This run uses the IHP SG13G2 PDK with a modified .lib file. The gates' delay, capacitance and power values were changed, so the results differ from those of the original IHP SG13G2. The other PDK files (.lef, .gds, wire RC) are unchanged.

$ cat config.mk
export PLATFORM = ihp-sg13g2
export DESIGN_NAME = op_stage_mp
export DESIGN_NICKNAME = d
export VERILOG_FILES = /design/src/rtl/p_hardisc.sv /design/src/rtl/op_fwd_sel.sv /design/src/rtl/op_stage_mp.sv
export SDC_FILE = /design/constraint.sdc
export NUM_CORES = 1
export LEC_CHECK = 0
export BUFFER_PORTS_ARGS = -buffer_cell sg13g2_buf_2
export CORE_ASPECT_RATIO = 2
export CORE_MARGIN = 30
export CORE_UTILIZATION = 53
export DETAILED_ROUTE_END_ITERATION = 8
export LIB_FILES = /design/modified/sg13g2_stdcell_typ_1p20V_25C.lib
export PLACE_DENSITY = 0.94
export SETUP_SLACK_MARGIN = 0.4
export SKIP_CTS_REPAIR_TIMING = 1
export SYNTH_ARGS = -nofsm -noshare
export SYNTH_HDL_FRONTEND = slang
export SYNTH_SLANG_ARGS = --single-unit
$ cat constraint.sdc
create_clock -name s_clk_i -period 1.3 [get_ports s_clk_i]
set_input_delay 0.065 -clock s_clk_i [delete_from_list [all_inputs] [get_ports s_clk_i]]
set_output_delay 0.065 -clock s_clk_i [all_outputs]
set_load 0.02 [all_outputs]
$ cat src/rtl/p_hardisc.sv
// Shared types and default widths for the hardisc operand stage.
package p_hardisc;

  typedef logic [4:0] rf_add;

  localparam int XLEN_DEF = 32;
  localparam int NFWD_DEF = 2;

endpackage

$ cat src/rtl/op_fwd_sel.sv
// Single-operand source selector: immediate, x0, youngest forward, or RF.
module op_fwd_sel
  import p_hardisc::*;
#(
  parameter int XLEN     = XLEN_DEF,
  parameter int NFWD     = NFWD_DEF,
  parameter bit NEED_RDY = 1'b0
) (
  input  logic                 ruse_i,
  input  rf_add                rs_i,
  input  logic [XLEN-1:0]      imm_i,
  input  logic [XLEN-1:0]      rf_i,
  input  logic [NFWD*5-1:0]    fwd_rd_i,
  input  logic [NFWD-1:0]      fwd_we_i,
  input  logic [NFWD-1:0]      fwd_rdy_i,
  input  logic [NFWD*XLEN-1:0] fwd_val_i,
  output logic [XLEN-1:0]      val_o,
  output logic                 rdy_o
);

  always_comb begin
    val_o = rf_i;
    rdy_o = 1'b1;
    if (!ruse_i) begin
      val_o = imm_i;
    end else if (rs_i == '0) begin
      val_o = '0;
    end else begin
      // Walk oldest to youngest so the lowest index wins.
      for (int k = NFWD - 1; k >= 0; k--) begin
        if (fwd_we_i[k] && fwd_rd_i[k*5 +: 5] == rs_i &&
            (fwd_rdy_i[k] || !NEED_RDY)) begin
          val_o = fwd_val_i[k*XLEN +: XLEN];
          rdy_o = fwd_rdy_i[k];
        end
      end
    end
  end

endmodule

$ cat src/rtl/op_stage_mp.sv
// Operand fetch / forwarding stage with hazard bubbles and OPEX register.
module op_stage_mp
  import p_hardisc::*;
#(
  parameter int XLEN      = XLEN_DEF,
  parameter int NOPS      = 2,
  parameter int NFWD      = NFWD_DEF,
  parameter int PAYLOAD_W = 21,
  parameter int CNT_W     = 16
) (
  input  logic                   s_clk_i,
  input  logic                   s_reset_i,
  input  logic                   s_stall_i,
  input  logic                   s_flush_i,
  output logic                   s_stall_o,
  input  logic                   s_id_valid_i,
  input  logic [NOPS*5-1:0]      s_id_rs_i,
  input  logic [NOPS-1:0]        s_id_ruse_i,
  input  logic [NOPS*XLEN-1:0]   s_id_imm_i,
  input  logic [NOPS*XLEN-1:0]   s_rf_val_i,
  input  logic [4:0]             s_id_rd_i,
  input  logic [PAYLOAD_W-1:0]   s_id_payload_i,
  input  logic [NFWD*5-1:0]      s_fwd_rd_i,
  input  logic [NFWD-1:0]        s_fwd_we_i,
  input  logic [NFWD-1:0]        s_fwd_rdy_i,
  input  logic [NFWD*XLEN-1:0]   s_fwd_val_i,
  output logic                   s_ex_valid_o,
  output logic [NOPS*XLEN-1:0]   s_ex_op_o,
  output logic [4:0]             s_ex_rd_o,
  output logic [PAYLOAD_W-1:0]   s_ex_payload_o,
  output logic [CNT_W-1:0]       s_bubble_cnt_o
);

  localparam int OW = NOPS * XLEN;

  logic                 valid_q, valid_d;
  logic [OW-1:0]        op_q, op_d;
  rf_add                rd_q, rd_d;
  logic [PAYLOAD_W-1:0] pay_q, pay_d;
  logic [NOPS*5-1:0]    rs_q, rs_d;
  logic [NOPS-1:0]      ruse_q, ruse_d;
  logic [CNT_W-1:0]     cnt_q, cnt_d;

  logic [OW-1:0]        cap_op;
  logic [OW-1:0]        ref_val;
  logic [OW-1:0]        ref_op;
  logic [NOPS-1:0]      cap_rdy;
  logic [NOPS-1:0]      ref_rdy;
  logic                 hazard;
  logic                 clr;

  for (genvar j = 0; j < NOPS; j++) begin : g_op
    op_fwd_sel #(
      .XLEN(XLEN), .NFWD(NFWD), .NEED_RDY(1'b0)
    ) u_cap (
      .ruse_i   (s_id_ruse_i[j]),
      .rs_i     (s_id_rs_i[j*5 +: 5]),
      .imm_i    (s_id_imm_i[j*XLEN +: XLEN]),
      .rf_i     (s_rf_val_i[j*XLEN +: XLEN]),
      .fwd_rd_i (s_fwd_rd_i),
      .fwd_we_i (s_fwd_we_i),
      .fwd_rdy_i(s_fwd_rdy_i),
      .fwd_val_i(s_fwd_val_i),
      .val_o    (cap_op[j*XLEN +: XLEN]),
      .rdy_o    (cap_rdy[j])
    );

    // Held operands only pick up producers whose value is ready.
    op_fwd_sel #(
      .XLEN(XLEN), .NFWD(NFWD), .NEED_RDY(1'b1)
    ) u_ref (
      .ruse_i   (ruse_q[j]),
      .rs_i     (rs_q[j*5 +: 5]),
      .imm_i    (op_q[j*XLEN +: XLEN]),
      .rf_i     (op_q[j*XLEN +: XLEN]),
      .fwd_rd_i (s_fwd_rd_i),
      .fwd_we_i (s_fwd_we_i),
      .fwd_rdy_i(s_fwd_rdy_i),
      .fwd_val_i(s_fwd_val_i),
      .val_o    (ref_val[j*XLEN +: XLEN]),
      .rdy_o    (ref_rdy[j])
    );

    assign ref_op[j*XLEN +: XLEN] = ref_rdy[j] ?
      ref_val[j*XLEN +: XLEN] : op_q[j*XLEN +: XLEN];
  end

  assign hazard    = s_id_valid_i & ~(&cap_rdy);
  assign s_stall_o = hazard & ~s_flush_i;
  assign clr       = s_reset_i | s_flush_i | (~s_stall_i & hazard);

  always_comb begin
    valid_d = valid_q;
    op_d    = op_q;
    rd_d    = rd_q;
    pay_d   = pay_q;
    rs_d    = rs_q;
    ruse_d  = ruse_q;
    if (clr) begin
      valid_d = 1'b0;
      op_d    = '0;
      rd_d    = '0;
      pay_d   = '0;
      rs_d    = '0;
      ruse_d  = '0;
    end else if (s_stall_i) begin
      op_d    = ref_op;
    end else begin
      valid_d = s_id_valid_i;
      op_d    = cap_op;
      rd_d    = s_id_rd_i;
      pay_d   = s_id_payload_i;
      rs_d    = s_id_rs_i;
      ruse_d  = s_id_ruse_i;
    end
  end

  always_comb begin
    cnt_d = cnt_q;
    if (s_reset_i) begin
      cnt_d = '0;
    end else if (s_stall_o && cnt_q != '1) begin
      cnt_d = cnt_q + 1'b1;
    end
  end

  always_ff @(posedge s_clk_i) begin
    valid_q <= valid_d;
    op_q    <= op_d;
    rd_q    <= rd_d;
    pay_q   <= pay_d;
    rs_q    <= rs_d;
    ruse_q  <= ruse_d;
    cnt_q   <= cnt_d;
  end

  assign s_ex_valid_o   = valid_q;
  assign s_ex_op_o      = op_q;
  assign s_ex_rd_o      = rd_q;
  assign s_ex_payload_o = pay_q;
  assign s_bubble_cnt_o = cnt_q;

endmodule

$ cat ihp-sg13g2_excerpts/config.mk
# From ihp-sg13g2/config.mk (excerpt)
# A value set with ?= is a default, which the design's own settings replace.
export DONT_USE_CELLS += \
sg13g2_lgcp_1 \
sg13g2_sighold \
sg13g2_slgcp_1 \
sg13g2_dfrbp_2
export IO_PLACER_V ?= Metal2
export IO_PLACER_H ?= Metal3
export MIN_ROUTING_LAYER    ?= Metal2
export MAX_ROUTING_LAYER    ?= Metal5
$ cat ihp-sg13g2_excerpts/tech.lef
# From ihp-sg13g2/lef/sg13g2_tech.lef (excerpt)
LAYER Metal2
  TYPE ROUTING ;
  DIRECTION VERTICAL ;
  PITCH 0.48 ;
  WIDTH 0.20 ;
END Metal2
LAYER Metal3
  TYPE ROUTING ;
  DIRECTION HORIZONTAL ;
  PITCH 0.42 ;
  WIDTH 0.20 ;
END Metal3
LAYER Metal4
  TYPE ROUTING ;
  DIRECTION VERTICAL ;
  PITCH 0.48 ;
  WIDTH 0.20 ;
END Metal4
LAYER Metal5
  TYPE ROUTING ;
  DIRECTION HORIZONTAL ;
  PITCH 0.42 ;
  WIDTH 0.20 ;
END Metal5
# From ihp-sg13g2/lef/sg13g2_stdcell.lef (excerpt)
SITE CoreSite
  CLASS CORE ;
  SIZE 0.48 BY 3.78 ;
END CoreSite
$ cat ihp-sg13g2_excerpts/setRC.tcl
# From ihp-sg13g2/setRC.tcl (excerpt)
# kohm/um and pF/um, for estimates until the routed wires are extracted.
set_layer_rc -layer Metal2 -resistance 2.53519E-03 -capacitance 1.69121E-04
set_layer_rc -layer Metal3 -resistance 1.54329E-03 -capacitance 1.82832E-04
set_layer_rc -layer Metal4 -resistance 6.31424E-04 -capacitance 1.66454E-04
set_layer_rc -layer Metal5 -resistance 6.84051E-04 -capacitance 8.57431E-05
set_wire_rc -signal -resistance 2.07259E-03 -capacitance 1.73072E-04
set_wire_rc -clock -resistance 2.48603E-03 -capacitance 1.44812E-04
$ cat ihp-sg13g2_excerpts/modified/cells.lib
/* Modified .lib (not the original IHP SG13G2 values) */
/* Excerpt of the modified library that the flow read. Cells: for some kinds of gate, the type with
   the most instances after synthesis (run 1). It also covers part of the worst setup path after
   layout (run 1). Some of that path's arcs have their delay table, with only the index points near
   the path's slews and loads. Of an arc's conditions, only those that set its delay on the path are
   kept. Further tables are examples, with their first few index points only. Everything else is
   left out. */
/* /design/modified/sg13g2_stdcell_typ_1p20V_25C.lib (modified) */
library (sg13g2_stdcell_typ_1p20V_25C) {
  delay_model : table_lookup;
  capacitive_load_unit (1,pf);
  leakage_power_unit : "1pW";
  time_unit : "1ns";
  voltage_unit : "1V";
  input_threshold_pct_fall : 50;
  input_threshold_pct_rise : 50;
  nom_voltage : 1.2;
  output_threshold_pct_fall : 50;
  output_threshold_pct_rise : 50;
  slew_lower_threshold_pct_fall : 20;
  slew_lower_threshold_pct_rise : 20;
  slew_upper_threshold_pct_fall : 80;
  slew_upper_threshold_pct_rise : 80;
  power_lut_template (POWER_7x7ds1) {
    variable_1 : input_transition_time;
    variable_2 : total_output_net_capacitance;
  }
  lu_table_template (TIMING_DELAY_7x7ds1) {
    variable_1 : input_net_transition;
    variable_2 : total_output_net_capacitance;
  }
  power_lut_template (passive_POWER_7x1ds1) {
    variable_1 : input_transition_time;
  }
  cell (sg13g2_a21oi_1) {
    area : 9.072;
    cell_leakage_power : 93.8711;
    pin (Y) {
      direction : "output";
      function : "!((A1*A2)+B1)";
      internal_power () {
        related_pin : "B1";
        rise_power (POWER_7x7ds1) {
          index_1 ("0.0186, 0.0966");
          index_2 ("0.001, 0.0234");
          values ( \
            "0.00286621, 0.00343808", \
            "0.00279024, 0.00312001" \
          );
        }
      }
    }
    pin (A1) {
      direction : "input";
      capacitance : 0.00226044;
    }
    pin (A2) {
      direction : "input";
      capacitance : 0.00228712;
    }
    pin (B1) {
      direction : "input";
      capacitance : 0.00215872;
    }
  }
  cell (sg13g2_a22oi_1) {
    area : 10.8486;
    pin (Y) {
      direction : "output";
      function : "!((A1*A2)+(B1*B2))";
      timing () {
        related_pin : "B1";
        timing_sense : negative_unate;
        timing_type : combinational;
        when : "(A1 * !A2)";
        cell_rise (TIMING_DELAY_7x7ds1) {
          index_1 ("0.0186, 0.0966");
          index_2 ("0.001, 0.0234");
          values ( \
            "0.0296463, 0.0984282", \
            "0.0455487, 0.117118" \
          );
        }
      }
    }
    pin (A1) {
      direction : "input";
      capacitance : 0.00232771;
    }
    pin (A2) {
      direction : "input";
      capacitance : 0.00232177;
    }
    pin (B1) {
      direction : "input";
      capacitance : 0.0022784;
    }
    pin (B2) {
      direction : "input";
      capacitance : 0.00226154;
    }
  }
  cell (sg13g2_and2_1) {
    area : 9.072;
    cell_leakage_power : 96.327;
    pin (X) {
      direction : "output";
      function : "(A*B)";
      timing () {
        related_pin : "A";
        timing_sense : positive_unate;
        timing_type : combinational;
        cell_fall (TIMING_DELAY_7x7ds1) {
          index_1 ("0.0186, 0.0966, 0.174");
          index_2 ("0.001, 0.0234");
          values ( \
            "0.0411578, 0.0819775", \
            "0.0656544, 0.107492", \
            "0.0809227, 0.12393" \
          );
        }
      }
    }
    pin (A) {
      direction : "input";
      capacitance : 0.00269511;
    }
    pin (B) {
      direction : "input";
      capacitance : 0.00268829;
    }
  }
  cell (sg13g2_buf_1) {
    area : 7.2576;
    cell_leakage_power : 83.8409;
    pin (X) {
      direction : "output";
      function : "A";
    }
    pin (A) {
      direction : "input";
      capacitance : 0.00165227;
    }
  }
  cell (sg13g2_buf_2) {
    area : 9.072;
    pin (X) {
      direction : "output";
      function : "A";
      timing () {
        related_pin : "A";
        timing_sense : positive_unate;
        timing_type : combinational;
        cell_fall (TIMING_DELAY_7x7ds1) {
          index_1 ("0.0186, 0.0966");
          index_2 ("0.001, 0.0468");
          values ( \
            "0.0476172, 0.095603", \
            "0.0759164, 0.124916" \
          );
        }
      }
    }
    pin (A) {
      direction : "input";
      capacitance : 0.00191206;
    }
  }
  cell (sg13g2_dfrbpq_1) {
    area : 48.9888;
    cell_leakage_power : 372.677;
    pin (Q) {
      direction : "output";
      function : "IQ";
    }
    pin (CLK) {
      direction : "input";
      capacitance : 0.0025758;
      internal_power () {
        rise_power (passive_POWER_7x1ds1) {
          index_1 ("0.0186, 0.0966, 0.174");
          values ( \
            "0.0118201, 0.0114067, 0.011435" \
          );
        }
      }
    }
    pin (D) {
      direction : "input";
      capacitance : 0.00132025;
    }
    pin (RESET_B) {
      direction : "input";
      capacitance : 0.00473059;
    }
    ff (IQ,IQN) {
      clear : "RESET_B'";
      clocked_on : "CLK";
      next_state : "D";
    }
  }
  cell (sg13g2_dfrbpq_2) {
    area : 50.8032;
    pin (Q) {
      direction : "output";
      function : "IQ";
      timing () {
        related_pin : "CLK";
        timing_sense : non_unate;
        timing_type : rising_edge;
        cell_fall (TIMING_DELAY_7x7ds1) {
          index_1 ("0.0186, 0.0966");
          index_2 ("0.001, 0.0468");
          values ( \
            "0.103414, 0.142085", \
            "0.126711, 0.165338" \
          );
        }
      }
    }
    pin (CLK) {
      direction : "input";
      capacitance : 0.00258453;
    }
    pin (D) {
      direction : "input";
      capacitance : 0.00132365;
    }
    pin (RESET_B) {
      direction : "input";
      capacitance : 0.00477157;
    }
    ff (IQ,IQN) {
      clear : "RESET_B'";
      clocked_on : "CLK";
      next_state : "D";
    }
  }
  cell (sg13g2_inv_1) {
    area : 5.4432;
    cell_leakage_power : 48.5125;
    pin (Y) {
      direction : "output";
      function : "!(A)";
      timing () {
        related_pin : "A";
        timing_sense : negative_unate;
        timing_type : combinational;
        cell_rise (TIMING_DELAY_7x7ds1) {
          index_1 ("0.0186, 0.0966");
          index_2 ("0.001, 0.0234");
          values ( \
            "0.0187139, 0.0772562", \
            "0.0362484, 0.115915" \
          );
        }
      }
    }
    pin (A) {
      direction : "input";
      capacitance : 0.00223661;
    }
  }
  cell (sg13g2_mux2_1) {
    area : 18.144;
    cell_leakage_power : 152.73;
    pin (X) {
      direction : "output";
      function : "(!S*A0)+(S*A1)";
      timing () {
        related_pin : "A0";
        timing_sense : positive_unate;
        timing_type : combinational;
        cell_rise (TIMING_DELAY_7x7ds1) {
          index_1 ("0.0186, 0.0966");
          index_2 ("0.001, 0.0234");
          values ( \
            "0.0575442, 0.108982", \
            "0.0834113, 0.135091" \
          );
        }
      }
      internal_power () {
        related_pin : "S";
        rise_power (POWER_7x7ds1) {
          index_1 ("0.0186, 0.0966, 0.174");
          index_2 ("0.001, 0.0234, 0.039");
          values ( \
            "0.0143413, 0.0149426, 0.0149861", \
            "0.014197, 0.0147678, 0.0148601", \
            "0.0141477, 0.0146067, 0.014704" \
          );
        }
      }
    }
    pin (A0) {
      direction : "input";
      capacitance : 0.00300299;
    }
    pin (A1) {
      direction : "input";
      capacitance : 0.00311538;
    }
    pin (S) {
      direction : "input";
      capacitance : 0.00545433;
    }
  }
  cell (sg13g2_nand3_1) {
    area : 9.072;
    cell_leakage_power : 53.1827;
    pin (Y) {
      direction : "output";
      function : "!(A*B*C)";
    }
    pin (A) {
      direction : "input";
      capacitance : 0.00233261;
    }
    pin (B) {
      direction : "input";
      capacitance : 0.00243769;
    }
    pin (C) {
      direction : "input";
      capacitance : 0.00241313;
    }
  }
  cell (sg13g2_nand4_1) {
    area : 10.8864;
    pin (Y) {
      direction : "output";
      function : "!(A*B*C*D)";
      timing () {
        related_pin : "A";
        timing_sense : negative_unate;
        timing_type : combinational;
        cell_fall (TIMING_DELAY_7x7ds1) {
          index_1 ("0.0186, 0.0966, 0.174");
          index_2 ("0.001, 0.0234, 0.039");
          values ( \
            "0.040571, 0.167709, 0.254688", \
            "0.0591315, 0.191346, 0.27865", \
            "0.0722091, 0.214949, 0.302803" \
          );
        }
      }
    }
    pin (A) {
      direction : "input";
      capacitance : 0.00232553;
    }
    pin (B) {
      direction : "input";
      capacitance : 0.00243838;
    }
    pin (C) {
      direction : "input";
      capacitance : 0.00245355;
    }
    pin (D) {
      direction : "input";
      capacitance : 0.00242947;
    }
  }
  cell (sg13g2_nor2_1) {
    area : 7.2576;
    cell_leakage_power : 57.2172;
    pin (Y) {
      direction : "output";
      function : "!(A+B)";
    }
    pin (A) {
      direction : "input";
      capacitance : 0.00285824;
    }
    pin (B) {
      direction : "input";
      capacitance : 0.00274392;
    }
  }
  cell (sg13g2_nor4_2) {
    area : 21.7728;
    pin (Y) {
      direction : "output";
      function : "!(A+B+C+D)";
      timing () {
        related_pin : "D";
        timing_sense : negative_unate;
        timing_type : combinational;
        cell_rise (TIMING_DELAY_7x7ds1) {
          index_1 ("0.0186, 0.0966");
          index_2 ("0.001, 0.0468");
          values ( \
            "0.0466994, 0.254935", \
            "0.0649029, 0.274148" \
          );
        }
      }
    }
    pin (A) {
      direction : "input";
      capacitance : 0.00541335;
    }
    pin (B) {
      direction : "input";
      capacitance : 0.00537413;
    }
    pin (C) {
      direction : "input";
      capacitance : 0.00533174;
    }
    pin (D) {
      direction : "input";
      capacitance : 0.00520193;
    }
  }
  cell (sg13g2_o21ai_1) {
    area : 9.072;
    cell_leakage_power : 62.0536;
    pin (Y) {
      direction : "output";
      function : "!((A1+A2)*B1)";
      timing () {
        related_pin : "A1";
        timing_sense : negative_unate;
        timing_type : combinational;
        cell_rise (TIMING_DELAY_7x7ds1) {
          index_1 ("0.0186, 0.0966, 0.174");
          index_2 ("0.001, 0.0234");
          values ( \
            "0.043447, 0.145358", \
            "0.0619764, 0.166421", \
            "0.0740246, 0.184447" \
          );
        }
      }
    }
    pin (A1) {
      direction : "input";
      capacitance : 0.00276467;
    }
    pin (A2) {
      direction : "input";
      capacitance : 0.00273929;
    }
    pin (B1) {
      direction : "input";
      capacitance : 0.0026319;
    }
  }
  cell (sg13g2_or2_1) {
    area : 9.072;
    cell_leakage_power : 57.4475;
    pin (X) {
      direction : "output";
      function : "(A+B)";
      timing () {
        related_pin : "A";
        timing_sense : positive_unate;
        timing_type : combinational;
        cell_rise (TIMING_DELAY_7x7ds1) {
          index_1 ("0.0186, 0.0966, 0.174");
          index_2 ("0.001, 0.0234, 0.039");
          values ( \
            "0.035511, 0.0770748, 0.104438", \
            "0.0589242, 0.100818, 0.128214", \
            "0.0740231, 0.116464, 0.143835" \
          );
        }
      }
    }
    pin (A) {
      direction : "input";
      capacitance : 0.00207375;
    }
    pin (B) {
      direction : "input";
      capacitance : 0.00192958;
    }
  }
  cell (sg13g2_tiehi) {
    area : 7.2576;
    cell_leakage_power : 45.2916;
    pin (L_HI) {
      direction : "output";
      function : "1";
    }
  }
  cell (sg13g2_xor2_1) {
    area : 14.5152;
    cell_leakage_power : 83.1677;
    pin (X) {
      direction : "output";
      function : "(A^B)";
      timing () {
        related_pin : "A";
        timing_sense : positive_unate;
        timing_type : combinational;
        when : "!B";
        cell_fall (TIMING_DELAY_7x7ds1) {
          index_1 ("0.0186, 0.0966");
          index_2 ("0.001, 0.0234, 0.039");
          values ( \
            "0.0499644, 0.0850383, 0.105224", \
            "0.0664517, 0.102104, 0.12239" \
          );
        }
      }
    }
    pin (A) {
      direction : "input";
      capacitance : 0.00442386;
    }
    pin (B) {
      direction : "input";
      capacitance : 0.00395442;
    }
  }
}
# results with the modified .lib
# --- After elaboration in Yosys (flattened, before gate mapping) ---
# Index checks and enable logic that the tools add are counted.
word_totals:
  in_bits: 249
  register_bits: 119
  output_inout_bits: 108
classes:
  reduce_logical: 20
  n_mux: 35
  add_sub_neg: 1
  eq_ne: 15
  bitwise: 8
ops:
  columns: ["operator", "count"]
  rows:
  - ["$mux W32", 18]
  - ["$mux W64", 1]
  - ["$eq A5 B5 Y1", 8]
  - ["$logic_not A5 Y1", 4]
  - ["$add A16 B1 Y16 const B", 1]
  - ["$mux W1", 16]
  - ["$ne A16 B16 Y1 const B", 1]
  - ["$logic_and A1 B1 Y1", 13]
  - ["$ne A2 B1 Y1 const B", 4]
  - ["$ne A4 B1 Y1 const B", 2]
  - ["$reduce_and A3 Y1", 2]
  - ["$and A1 B1 Y1", 3]
  - ["$not A1 Y1", 3]
  - ["$or A1 B1 Y1", 2]
  - ["$reduce_and A2 Y1", 1]

# --- Longest topological paths before layout ---
# Gate-level depths: netlist (run 1).
logic_depth:
  word_depth: 11
  depth_mapped: 13
  depth_no_buf: 7

# --- By module ---
# A second synthesis (run 1) with hierarchy kept.
hier_totals:
  hier_cells: 1448
  hier_area_um2: 19662.0
modules_own_cells:
  columns: ["mod", "cells_per_inst", "n_inst", "area_per_inst_um2"]
  rows:
  - ["op_stage_mp", 624, 1, 10842.9]
  - ["op_fwd_sel (g_op[0].u_cap ...)", 211, 2, 2298.8]
  - ["op_fwd_sel (g_op[0].u_ref ...)", 201, 2, 2110.8]

# --- Worst setup path after synthesis (run 1) ---
# Ideal clock, no wire load.
synth_path:
  path_type: "flip-flop to flip-flop"
  start: "reg cnt_q[0] (netlist: s_bubble_cnt_o[0])"
  end: "reg cnt_q[12] (netlist: s_bubble_cnt_o[12])"
  synth_period_minus_slack_ns: 0.921
  setup_slack_ns: 0.379
  setup_ns: 0.074
  arrival_ns: 0.848
  n_path_buf: 2
  path_stages_with_launch: 10
  path_cell_list: "dfrbpq_1 > buf_2 > and4_1 > buf_2 > and3_1 > nand3_1 > or2_1 > nor2_2 > and3_1 > mux2_1"
synth_between:
  elab_chain_len: 2
  word_cells_on_any_way: 3
synth_rtl:
  columns: ["item", "line_no", "text"]
  rows:
  - ["start, declared", "op_stage_mp.sv:42", "logic [CNT_W-1:0] cnt_q, cnt_d;"]
  - ["start signal, assigned", "op_stage_mp.sv:134", "cnt_q <= cnt_d;"]
  - ["branches (longest 2 deep; another with $add A16 B1 Y16)", null, null]
# Several ways; the timed one is not identified.
# A chain may end at the register's enable or synchronous reset.

# --- Worst setup path in the final report (run 1) ---
layout_path:
  start: "reg rs_q[0]"
  end: "reg op_q[28] (netlist: s_ex_op_o[28])"
layout_between:
  elab_chain_len: 9
  word_cells_on_any_way: 19
layout_rtl:
  columns: ["item", "line_no", "text"]
  rows:
  - ["start, declared", "op_stage_mp.sv:40", "logic [NOPS*5-1:0] rs_q, rs_d;"]
  - ["start signal, assigned", "op_stage_mp.sv:132", "rs_q <= rs_d;"]
  - ["$eq A5 B5 Y1", "op_fwd_sel.sv:31", "if (fwd_we_i[k] && fwd_rd_i[k*5 +: 5] == rs_i &&"]
  - ["$logic_and A1 B1 Y1 (2 in a row)", "op_fwd_sel.sv:31", null]
  - ["$mux W1 (2 in a row)", "op_fwd_sel.sv:31", null]
  - ["$mux W1", "op_fwd_sel.sv:26", "end else if (rs_i == '0) begin"]
  - ["$mux W1", "op_fwd_sel.sv:24", "if (!ruse_i) begin"]
  - ["$ne A2 B1 Y1 (no line)", null, null]
  - ["$reduce_and A3 Y1 (no line)", null, null]
  - ["end signal, assigned", "op_stage_mp.sv:129", "op_q <= op_d;"]
  - ["end, declared", "op_stage_mp.sv:37", "logic [OW-1:0] op_q, op_d;"]
# Several ways; a longest one is shown, not always the timed one. The select of a mux whose other input is x is not followed.

# --- Cells and area after synthesis (run 1), for the excerpt's cell types ---
synth_cell_usage:
  columns: ["cell_type", "count", "total_area_um2"]
  rows:
  - ["mux2_1", 132, 2395.0]
  - ["dfrbpq_1", 119, 5829.7]
  - ["a21oi_1", 112, 1016.1]
  - ["nor2_1", 109, 791.1]
  - ["buf_1", 85, 616.9]
  - ["nand3_1", 78, 707.6]
  - ["and2_1", 77, 698.5]
  - ["xor2_1", 34, 493.5]
  - ["buf_2", 31, 281.2]
  - ["inv_1", 20, 108.9]
  - ["nand4_1", 9, 98.0]
  - ["or2_1", 5, 45.4]
  - ["nor4_2", 4, 87.1]
  - ["a22oi_1", 4, 43.4]
  - ["o21ai_1", 4, 36.3]
  - ["tiehi", 1, 7.3]
  - ["types not in the excerpt (15)", 307, 3387.5]
  - ["all cells", 1131, 16643.3]

# --- Slew, load and delay along the final worst setup path (run 1) ---
# With extracted wires. A load is pins plus wire; the timer also models wire resistance, so a delay can differ from the table's value at that load.
layout_path_start:
  path_type: "flip-flop to flip-flop"
  launch_clock_arrival_ns: 0.2474
layout_path_arcs:
  columns: ["cell_type", "pins", "edge_in_out", "input_wire_delay_ns", "input_transition_ns", "fanout", "load_pF", "cell_delay_ns"]
  rows:
  - ["dfrbpq_2", "CLK to Q", "rise to fall", 0.0000, 0.0188, 4, 0.0267, 0.1247]
  - ["buf_2", "A to X", "fall to fall", 0.0008, 0.0332, 1, 0.0092, 0.0615]
  - ["xor2_1", "A to X", "fall to fall", 0.0001, 0.0212, 1, 0.0057, 0.0579]
  - ["nor4_2", "D to Y", "fall to rise", 0.0000, 0.0327, 1, 0.0086, 0.0848]
  - ["nand4_1", "A to Y", "rise to fall", 0.0001, 0.0992, 1, 0.0108, 0.1173]
  - ["and2_1", "A to X", "fall to fall", 0.0002, 0.1098, 1, 0.0044, 0.0746]
  - ["a22oi_1", "B1 to Y", "fall to rise", 0.0000, 0.0195, 2, 0.0167, 0.0779]
  - ["buf_8", "A to X", "rise to rise", 0.0002, 0.0890, 7, 0.0422, 0.0826]
  - ["buf_1", "A to X", "rise to rise", 0.0011, 0.0281, 1, 0.0070, 0.0556]
  - ["buf_4", "A to X", "rise to rise", 0.0001, 0.0293, 8, 0.0309, 0.0786]
  - ["nor2_1", "B to Y", "rise to fall", 0.0004, 0.0361, 1, 0.0087, 0.0348]
  - ["nor3_2", "B to Y", "fall to rise", 0.0001, 0.0277, 1, 0.0055, 0.0659]
layout_path_end:
  arrival_ns: 1.1670
  t_required_ns: 1.4664
  setup_slack_ns: 0.2994

# results with the modified .lib
==> out/metrics.csv, run 1 <==
stage,metric,value,unit
status,status,"finished, violations left",
status,failing checks,fanout limit,
cts,Worst-path clk slew,0.02,ns
floorplanning,starting density of the core,53.5,%
timing,fmax,0.999,GHz
setup_path,maximum fanout along the worst path,8,
layout,Seq. cell area,0.00585,mm²
layout,share of layout cells above drive strength 1,30.6,%
timing,Worst Skew,0.00723,ns
power,P_leak,494,nW
floorplanning,core footprint,0.0311,mm²
routing,final WL,64.8,mm
timing,Final Max Tran Viols,0,
timing,setup_tns,0,ns
placed_design,Final Wtd Congestion,0.607,
global_route,GR Overflow Total,0,
cts,clock latency on the worst-skew pair,0.25,ns
synth,sequential-to-total area share from yosys stat,35.0,%
global_route,vias in the first global route,10234,
floorplanning,die width,185,µm
synth,synth top area cells,"dfrbpq_1 35%, mux2_1 14%, a221oi_1 6.1%",
synth,Synth top area share,35.0,%
synth,largest family of logic cells by synthesized area,simple AND/OR/NAND/NOR gates,
setup_path,startpoint types,register,
cts,cell chosen for the clock root,buf_8,
routing,drt via density,6.68,
routing,via count,11789,
timing,Fin. Hold Viols,0,
cts,Num CTS Buffers,49,
routing,DR WL/cell,36.7,µm
synth,Synth Instances,1131,
cts,CTS tree,done,
synth,Syn Area/Cell,14.7,µm²
layout,Synth-to-Final Area Change,46.3,%
layout,area of the multi-input gates,0.00975,mm²
job,max_cap viols,0,
global_route,initial antenna violation count,0,
floorplanning,std cell rows,66,
timing,Rel. slew slack,91.0,%
cts,clk sinks,119,
setup_path,Worst EP required,1.47,ns
power,PD cells,665,mW/mm²
timing,worst slew pin tran,0.226,ns
timing,pins over their fanout limit,1,
timing,Final Critical Period,1.00,ns
setup_path,critical path type,reg2reg,
global_route,GRT Total Usage,12.5,%
layout,ANT cells,0,
cts,CTS max path bufs,3,
placed_design,quantity of I/O buffers inserted on ports,356,
cts,H-tree depth,5,
synth,mux cell area share after synthesis,14.4,%
worst_hold_path,Min-Delay Path Depth,5,
placed_design,placed cell count,1618,
timing,Tcrit/Tclk final,77.0,%
setup_path,R2R depth,11,
timing,final setup fails,0,
synth,"Distinct cells, synth",31,
setup_path,CP Data Arrival Time,1.17,ns
floorplanning,Die H,311,µm
placed_design,Final HPWL DP,46.5,mm
synth,dominant cell type by area after synthesis,dfrbpq_1,
floorplanning,DIE AREA,0.0576,mm²
synth,xor/xnor share of the synthesized area,3.58,%
layout,post-route insts no fill,1764,
routing,DR iter-0 viols,1341,
synth,Synth Register Bits,119,
synth,simple-gate share of the synthesized area,25.2,%
floorplanning,Tapcell Cnt,0,
worst_hold_path,type of the worst min-delay path,in2reg,
layout,NumNets Final,2005,
routing,TritonRoute pass-1 iters,4,
routing,Routed Antenna Nets,0,
synth,Syn Std Cell Area,0.0166,mm²
setup_path,r2r setup slk,0.30,ns
worst_hold_path,Min-Delay Endpoint,rs_q[8],
routing,drt drc,0,
timing,RSZ-0062 raised after global routing,true,
power,VDD IR max,0.0129,V
global_route,largest net degree at the start of global routing,17,
worst_hold_path,worst hold start,s_id_rs_i[8],
layout,# fillers,1167,
setup_path,R2R Path End,s_ex_op_o[28],
global_route,first-pass GRT wire length,79.4,mm
floorplanning,IO Count,357,
setup_path,crit end category,register,
synth,post-synthesis compound-gate area fraction,13.5,%
setup_path,reg2reg start,rs_q[0],
synth,Syn. warnings,1,
layout make-up:
| cell class | count | area share, % |
|---|---|---|
| inverter | 20 | 0.447 |
| tie | 119 | 3.55 |
| multi-input combinational | 858 | 40.0 |
| sequential | 119 | 24.0 |
| timing repair buffer | 589 | 25.2 |
| clock buffer | 59 | 6.74 |
registers in the layout (all words and copies together), names as in the netlist:
name / flops
s_ex_op_o: 64
rs_q: 10
s_ex_valid_o: 1
ruse_q: 2
s_bubble_cnt_o: 16
s_ex_payload_o: 21
s_ex_rd_o: 5
layer usage:
layer / routed length, µm / vias up / GRT usage (%) / part of all wire [%]
Metal2: 31300 / 5653 / 32.1 / 48
Metal1: - / 5211 / - / -
Metal4: 7450 / 5 / 1.31 / 12
Metal3: 26000 / 920 / 18.1 / 40
Metal5: 10 / - / 0 / 0.015
metrics by stage:
step	total power, W	cell area (µm²)	util [%]	hold WS [ns]	setup WS [ns]
floorplan	0.00676	17500	-	0.162	0.384
global route	0.0165	24300	78.2	0.00315	0.211
finish	0.0162	24300	78.2	0.0317	0.299
detailed placement	0.00755	20500	66.0	0.174	0.0834
CTS	0.0156	22200	71.3	-0.0946	0.104
global placement	0.00750	20500	66.0	0.171	0.115
worst max-delay path by stage:
stage / depth (start not counted) / endpoint / slack [ns] / startpoint
6_report: 11 / s_ex_op_o[28] / 0.30 / rs_q[0]
5_1_grt: 12 / s_ex_op_o[0] / 0.21 / rs_q[0]
4_1_cts: 9 / s_ex_op_o[19] / 0.10 / rs_q[4]
3_5_place_dp: 9 / s_ex_op_o[9] / 0.08 / s_fwd_rd_i[7]
3_3_place_gp: 9 / s_ex_op_o[9] / 0.11 / s_id_rs_i[2]
2_1_floorplan: 10 / s_ex_op_o[36] / 0.38 / s_fwd_rd_i[6]
where the power goes:
group / total [W] / switching [W] / internal, W
logic: 0.00246 / 0.000965 / 0.00149
registers: 0.00556 / 0.0000531 / 0.00551
clock network: 0.00817 / 0.00141 / 0.00676
total: 0.0162 / 0.00242 / 0.0138
kinds of logic after synthesis:
kind of cell | Yosys count
and+or+nand+nor | 484
buffers and inverters | 153
DFF | 119
other | 1
muxes | 132
xor gates and xnor gates | 41
AOI/OAI and AO/OA | 201
cells in the mapped netlist:
cell type  number
mux2_1        132
dfrbpq_1      119
a21oi_1       112
nor2_1        109
buf_1          85
nand3_1        78
and2_1         77
a221oi_1       70
nand2_1        69
nor3_1         66
nor2b_1        42
xor2_1         34
buf_2          31
inv_1          20
nor4_1         13
a21o_1         11
buf_8          10
nand4_1         9
xnor2_1         7
buf_4           6
or2_1           5
a22oi_1         4
and3_1          4
nand2b_1        4
nor4_2          4
o21ai_1         4
and4_1          2
buf_16          1
nor2_2          1
or3_1           1
tiehi           1
placed cells by master (no fill, tap or decap), types with 3 or more instances in the layout:
cell type      Yosys  layout
and3_2             0       3
a22oi_1            4       4
a21oi_2            0       5
xor2_1            34      34
a21o_1            11      11
buf_8             10      52
a221oi_1          70      70
o21ai_1            4       4
nor3_1            66      41
nand3_1           78      78
and2_2             0       4
buf_4              6      12
tiehi              1     119
dfrbpq_1         119     110
nand2_1           69      69
and2_1            77      73
nand2b_1           4       4
nand4_1            9       9
nor4_1            13       5
dfrbpq_2           0       9
nor4_2             4      12
nor2b_1           42      40
mux2_1           132     132
inv_1             20      20
nor2_1           109     109
buf_2             31     384
a21oi_1          112     107
buf_16             1      29
xnor2_1            7       7
or2_1              5       5
nor3_2             0      25
dlygate4sd3_1      0      38
buf_1             85     133
worst max-delay path: stages (launching register included):
cell and delay, ns:
dfrbpq_2 0.12, buf_2 0.06, xor2_1 0.06, nor4_2 0.08, nand4_1 0.12, and2_1 0.07, a22oi_1 0.08, buf_8 0.08
buf_1 0.06, buf_4 0.08, nor2_1 0.03, nor3_2 0.07
Power figures use the tool's default switching activity.
==> run 2: changes to the inputs <==
--- a/config.mk
+++ b/config.mk
@@ -8,10 +8,10 @@
 export BUFFER_PORTS_ARGS = -buffer_cell sg13g2_buf_2
 export CORE_ASPECT_RATIO = 2
 export CORE_MARGIN = 30
-export CORE_UTILIZATION = 53
+export CORE_UTILIZATION = 48
 export DETAILED_ROUTE_END_ITERATION = 8
 export LIB_FILES = /design/modified/sg13g2_stdcell_typ_1p20V_25C.lib
-export PLACE_DENSITY = 0.94
+export PLACE_DENSITY = 0.9
 export SETUP_SLACK_MARGIN = 0.4
 export SKIP_CTS_REPAIR_TIMING = 1
 export SYNTH_ARGS = -nofsm -noshare
==> constraint.sdc (replaced) <==
create_clock -name s_clk_i -period 0.9 [get_ports s_clk_i]
set_input_delay 0.045 -clock s_clk_i [delete_from_list [all_inputs] [get_ports s_clk_i]]
set_output_delay 0.045 -clock s_clk_i [all_outputs]
set_load 0.02 [all_outputs]
# results with the modified .lib
==> out/metrics.csv, run 2 (synthesis results as in run 1) <==
stage,metric,value,unit,change
setup_path,startpoint types,register,,
setup_path,crit end category,register,,
routing,final WL,75.4,mm,+16%
worst_hold_path,type of the worst min-delay path,in2reg,,
timing,Worst Slack Setup Final,-0.105,ns,-0.405 ns
job,max_cap viols,0,,unchanged
power,PD cells,884,mW/mm²,+33%
placed_design,placed cell count,1718,,+6.2%
timing,final setup fails,75,,+75
timing,fmax,0.995,GHz,-0.45%
global_route,Metal4 Use GR,1.39,%,+0.071 points
layout,Synth-to-Final Area Change,67.0,%,
routing,Routed Antenna Nets,0,,unchanged
floorplanning,Die H,323,µm,+4.1%
global_route,Metal3 usage,17.2,%,-0.86 points
placed_design,Final Wtd Congestion,0.594,,-2.2%
cts,CTS tree,done,,
global_route,GR Overflow Total,0,,unchanged
cts,cell chosen for the clock root,buf_8,,
floorplanning,core footprint,0.0342,mm²,+9.8%
floorplanning,starting density of the core,48.7,%,-4.8 points
placed_design,quantity of I/O buffers inserted on ports,356,,unchanged
placed_design,Final HPWL DP,50.9,mm,+9.4%
global_route,largest net degree at the start of global routing,17,,unchanged
global_route,initial antenna violation count,0,,unchanged
status,status,"finished, violations left",,
global_route,vias in the first global route,10401,,+1.6%
setup_path,critical path type,reg2reg,,
layout,NumNets Final,2127,,+6.1%
timing,Worst Skew,0.00708,ns,-0.000146 ns
routing,drt drc,0,,unchanged
cts,H-tree depth,5,,unchanged
layout,"commonest non-fill, non-tap cell in the layout",buf_2,,
timing,Fin. Hold Viols,0,,unchanged
floorplanning,IO Count,357,,unchanged
routing,via count,12764,,+8.3%
cts,clock latency on the worst-skew pair,0.25,ns,about the same
setup_path,maximum fanout along the worst path,8,,unchanged
timing,Rel. slew slack,91.2,%,+0.21 points
global_route,GRT Total Usage,12.5,%,about the same
global_route,first-pass GRT wire length,84.1,mm,+5.9%
cts,CTS max path bufs,3,,unchanged
routing,drt via density,6.77,,+1.3%
floorplanning,DIE AREA,0.0620,mm²,+7.7%
timing,Final Max Tran Viols,0,,unchanged
timing,RSZ-0062 raised after global routing,true,,
cts,clk sinks,119,,unchanged
global_route,GRT busiest layer,Metal2,,
routing,DR WL/cell,40.0,µm,+9.0%
power,VDD IR max,0.0226,V,+75%
timing,WHS,0.0300,ns,-0.00169 ns
cts,Num CTS Buffers,49,,unchanged
status,failing checks,"fanout limit, setup timing",,
routing,DR iter-0 viols,1508,,+12%
timing,worst slew pin tran,0.220,ns,-0.00532 ns
routing,TritonRoute pass-1 iters,6,,+2
timing,Final Critical Period,1.01,ns,+0.00456 ns
setup_path,Worst EP required,1.07,ns,-0.40 ns
layout,post-route insts no fill,1885,,+6.9%
power,P_leak,561,nW,+13%
global_route,GR Layer Usage Metal2,33.4,%,+1.3 points
floorplanning,die width,192,µm,+3.4%
timing,Tcrit/Tclk final,112,%,+35 points
floorplanning,std cell rows,69,,+4.5%
layout,Largest register FFs,64,,unchanged
placed_design,dpl ws,-0.217,ns,-0.301 ns
setup_path,CP Data Arrival Time,1.17,ns,about the same
timing,pins over their fanout limit,1,,unchanged
floorplanning,Tapcell Cnt,0,,unchanged
layout,ANT cells,0,,unchanged
layout,share of layout cells above drive strength 1,39.5,%,+8.9 points
layout,most frequent cells in the layout,"314 x buf_2, 207 x buf_1, 152 x buf_8",,
cts,Worst-path clk slew,0.02,ns,about the same
[run 2: critical path, stage by stage (launching register included)]
cell and delay (ns):
dfrbpq_2 0.13, and4_1 0.14, buf_1 0.06, nand4_1 0.11, buf_1 0.08, o21ai_1 0.07, o21ai_1 0.11, buf_2 0.11
a21o_1 0.06, a21oi_1 0.05
[run 2: through the flow]
stage               area (µm²)  total power (W)  utilization [%]  setup TNS (ns)
global route             27800           0.0251             81.3           -7.33
floorplan                18700           0.0101                -               0
detailed placement       21900           0.0112             64.1          -13.32
global placement         21900           0.0112             64.1           -9.95
finish                   27800           0.0246             81.3           -4.09
CTS                      23500           0.0230             68.9           -7.39
[run 2: final timing paths]
kind	startpoint	end	slack [ns]	cells after the start
worst max-delay path	s_bubble_cnt_o[0]	s_bubble_cnt_o[7]	-0.11	9
worst min-delay path	s_id_imm_i[48]	s_ex_op_o[48]	0.03	6
worst max register to register	s_bubble_cnt_o[0]	s_bubble_cnt_o[7]	-0.11	9
worst min register to register	s_ex_valid_o	s_ex_valid_o	0.19	2
[run 2: report_power, final]
part           internal [W]  total, W  switching [W]
combinational       0.00300   0.00464        0.00164
sequential          0.00800   0.00810      0.0000966
clock               0.00975    0.0118        0.00210
[run 2: layout make-up]
class	instances	area [µm²]
clock buffers	58	1630
fillers	1069	6380
inverters	20	109
multi-input cells	858	10200
flip-flops and latches	119	5980
tie cells	119	864
repair buffers	711	9020
[run 2: per-layer routing]
layer	vias to the layer above	wire length, µm
Metal1	5460	-
Metal2	6076	35700
Metal3	1218	29000
Metal4	10	10600
Metal5	-	32
==> run 3: changes to the inputs <==
--- a/config.mk
+++ b/config.mk
@@ -6,14 +6,16 @@
 export NUM_CORES = 1
 export LEC_CHECK = 0
 export BUFFER_PORTS_ARGS = -buffer_cell sg13g2_buf_2
+export CAP_MARGIN = 10
 export CORE_ASPECT_RATIO = 2
 export CORE_MARGIN = 30
-export CORE_UTILIZATION = 48
+export CORE_UTILIZATION = 50
 export DETAILED_ROUTE_END_ITERATION = 8
 export LIB_FILES = /design/modified/sg13g2_stdcell_typ_1p20V_25C.lib
-export PLACE_DENSITY = 0.9
+export PLACE_DENSITY = 0.91
 export SETUP_SLACK_MARGIN = 0.4
 export SKIP_CTS_REPAIR_TIMING = 1
 export SYNTH_ARGS = -nofsm -noshare
 export SYNTH_HDL_FRONTEND = slang
+export SYNTH_HIERARCHICAL = 1
 export SYNTH_SLANG_ARGS = --single-unit
# results with the modified .lib
==> out/metrics.csv, run 3 <==
stage,metric,value,unit,change
status,status,"finished, violations left",,
status,failing checks,"fanout limit, setup timing",,
routing,Metal2 wire length,35.1,mm,-1.7%
routing,drt drc,0,,unchanged
global_route,Metal3 usage,22.6,%,+5.3 points
timing,Worst Skew,0.0214,ns,+0.0143 ns
cts,Worst-path clk slew,0.02,ns,about the same
synth,largest family of logic cells by synthesized area,compound AO/OA/AOI/OAI gates,,
synth,mux cell area share after synthesis,12.3,%,-2.1 points
setup_path,maximum fanout along the worst path,7,,-1
synth,dominant cell type by area after synthesis,dfrbpq_1,,
setup_path,Worst EP required,1.02,ns,-0.05 ns
routing,Routed Antenna Nets,0,,unchanged
synth,Synth Instances,1448,,+28%
timing,final setup fails,119,,+59%
setup_path,critical path type,reg2reg,,
cts,clock latency on the worst-skew pair,0.21,ns,-0.04 ns
placed_design,placed cell count,2049,,+19%
cts,clk sinks,119,,unchanged
floorplanning,Tapcell Cnt,0,,unchanged
power,P_leak,687,nW,+22%
timing,RSZ-0062 raised after global routing,true,,
power,VDD IR max,0.0181,V,-20%
synth,"Distinct cells, synth",33,,+6.5%
setup_path,CP Data Arrival Time,1.33,ns,+0.16 ns
synth,post-synthesis compound-gate area fraction,22.9,%,+9.4 points
worst_hold_path,type of the worst min-delay path,in2reg,,
floorplanning,Die H,340,µm,+5.3%
global_route,initial antenna violation count,0,,unchanged
placed_design,Final Wtd Congestion,0.624,,+5.1%
cts,CTS tree,done,,
floorplanning,core footprint,0.0391,mm²,+14%
routing,drt via density,7.23,,+6.8%
synth,simple-gate share of the synthesized area,21.4,%,-3.8 points
layout,most frequent cells in the layout,"364 x buf_2, 204 x o21ai_1, 196 x buf_1",,
global_route,GR Overflow Total,0,,unchanged
layout,NumNets Final,2426,,+14%
timing,Fin. Hold Viols,0,,unchanged
placed_design,Final HPWL DP,54.2,mm,+6.6%
synth,Synth Flop Type,dfrbpq_1,,
job,max_cap viols,0,,unchanged
layout,ANT cells,0,,unchanged
global_route,largest net degree at the start of global routing,33,,+16
layout,final core area utilization,77.3,%,-4.1 points
synth,Syn Area/Cell,13.6,µm²,-7.7%
placed_design,quantity of I/O buffers inserted on ports,356,,unchanged
layout,Largest register FFs,64,,unchanged
global_route,Metal4 Use GR,1.13,%,-0.25 points
routing,WL Metal4,15.4,mm,+45%
global_route,GR Layer Usage Metal2,28.7,%,-4.7 points
layout,"commonest non-fill, non-tap cell in the layout",buf_2,,
layout,# fillers,1336,,+25%
synth,synth top area cells,"dfrbpq_1 30%, mux2_1 12%, o21ai_1 9.4%",,
global_route,GRT busiest layer,Metal2,,
power,Comb pwr share,14.2,%,-4.7 points
setup_path,r2r setup slk,-0.31,ns,-0.20 ns
floorplanning,IO Count,357,,unchanged
setup_path,crit end category,register,,
synth,xor/xnor share of the synthesized area,2.51,%,-1.1 points
synth,Synth top area share,29.6,%,-5.4 points
synth,leading cell types by count after synthesis,"204 x o21ai_1, 139 x inv_1, 129 x mux2_1",,
synth,Syn Std Cell Area,0.0197,mm²,+18%
setup_path,worst stage delay on the critical path,0.16,ns,+0.02 ns
power,PD cells,961,mW/mm²,+8.7%
cts,CTS max path bufs,3,,unchanged
setup_path,crit path max-delay cell type,nand4_1,,
timing,worst slew pin tran,0.209,ns,-0.0112 ns
synth,Synth Register Bits,119,,unchanged
power,internal cell power,0.0247,W,+19%
synth,most common cell in the synthesized netlist,o21ai_1,,
global_route,vias in the first global route,12943,,+24%
setup_path,CP most frequent cell,buf_2,,
timing,pins over their fanout limit,1,,unchanged
timing,Final Critical Period,1.21,ns,+0.204 ns
setup_path,worst path cell trace,nand2b_1 -> nand4_1 -> nor4_2 -> buf_2 -> buf_8 -> buf_2 -> mux2_2 -> o21ai_1 -> mux2_1 -> a21oi_1 -> nor2_2,,
timing,WHS,0.0303,ns,+0.000299 ns
timing,Tcrit/Tclk final,134,%,+23 points
power,Clk pwr share,58.2,%,+10 points
routing,DR WL Metal3,37.9,mm,+30%
cts,H-tree depth,5,,unchanged
timing,fmax,0.827,GHz,-17%
global_route,GRT Total Usage,13.0,%,+0.46 points
global_route,first-pass GRT wire length,98.5,mm,+17%
synth,sequential-to-total area share from yosys stat,29.6,%,-5.4 points
setup_path,startpoint types,register,,
cts,Num CTS Buffers,49,,unchanged
layout,Synth-to-Final Area Change,53.5,%,
routing,via count,15792,,+24%
power,switching part of the total power,15.0,%,-0.63 points
synth,Syn. warnings,7,,+6
timing,Rel. slew slack,91.7,%,+0.45 points
cts,cell chosen for the clock root,buf_16,,
routing,final WL,88.9,mm,+18%
layout,post-route insts no fill,2184,,+16%
floorplanning,die width,200,µm,+4.5%
floorplanning,std cell rows,74,,+7.2%
routing,TritonRoute pass-1 iters,5,,-1
floorplanning,DIE AREA,0.0682,mm²,+10%
routing,DR iter-0 viols,1729,,+15%
layout,share of layout cells above drive strength 1,35.3,%,-4.2 points
timing,Final Max Tran Viols,0,,unchanged
power,Switch Pwr,0.00435,W,+13%
floorplanning,starting density of the core,50.3,%,+1.6 points
routing,DR WL/cell,40.7,µm,+1.8%
timing,Worst Slack Setup Final,-0.309,ns,-0.204 ns
power,register share of total power,27.6,%,-5.3 points
==> run 3: cell count changes after synthesis, moves of 66 or more <==
cell	change
nor2b_1	+67
and2_1	-66
o21ai_1	+200
nand3_1	-71
inv_1	+119
nand2b_1	+76
==> run 3: kinds of logic (layout without fill, tap and decap cells) <==
logic type,after synthesis,after routing
buf+inv,278,896
compound gates,445,445
mux,133,133
flops,119,119
other cells,3,121
simple gates,436,436
xor+xnor,34,34
==> run 3: metrics by stage <==
stage / setup slack, ns / total power, W / cell area (µm²) / TNS (ns)
6_report: -0.309 / 0.0290 / 30200 / -16.12
5_1_grt: -0.373 / 0.0294 / 30200 / -20.68
4_1_cts: -0.209 / 0.0279 / 27100 / -8.22
2_1_floorplan: -0.210 / 0.0100 / 21300 / -7.44
3_5_place_dp: -0.266 / 0.0112 / 24800 / -21.08
3_3_place_gp: -0.203 / 0.0111 / 24800 / -16.23
==> run 3: cell type report <==
| cell class | instances | area [µm²] | area share (%) |
|---|---|---|---|
| Clock buffer | 58 | 2350 | 7.80 |
| Inverter | 139 | 762 | 2.52 |
| Multi-Input combinational cell | 1048 | 12400 | 41.1 |
| Sequential cell | 119 | 5900 | 19.5 |
| Tie cell | 121 | 878 | 2.91 |
| Timing Repair Buffer | 699 | 7900 | 26.2 |
==> run 3: power groups by stage <==
stage | combinational [W] | clock [W] | sequential, W
after floorplan | 0.00195 | 0 | 0.00805
after global placement | 0.00312 | 0 | 0.00799
after detailed placement | 0.00319 | 0 | 0.00800
after CTS | 0.00324 | 0.0167 | 0.00797
after global routing | 0.00423 | 0.0171 | 0.00802
final | 0.00411 | 0.0169 | 0.00801
==> run 3: per-layer routing <==
metal   share of wire, %  vias up
Metal1                 -     6482
Metal2                40     7282
Metal3                43     1930
Metal4                17       98
Metal5              0.62        -
==> run 3: path summary, 6_finish.rpt <==
path,from,to,cells past startpoint
hold reg to reg,s_bubble_cnt_o[4],s_bubble_cnt_o[4],1
hold / removal,s_id_payload_i[17],s_ex_payload_o[17],4
setup / recovery,rs_q[0],s_ex_op_o[31],11
setup reg to reg,rs_q[0],s_ex_op_o[31],11
==> run 3: critical path, delay by kind of cell (launching register included) <==
| kind | cells | cell delay, ns |
|---|---|---|
| compound gates | 2 | 0.13 |
| buf+inv | 3 | 0.25 |
| flops | 1 | 0.12 |
| mux | 2 | 0.24 |
| simple gates | 4 | 0.40 |
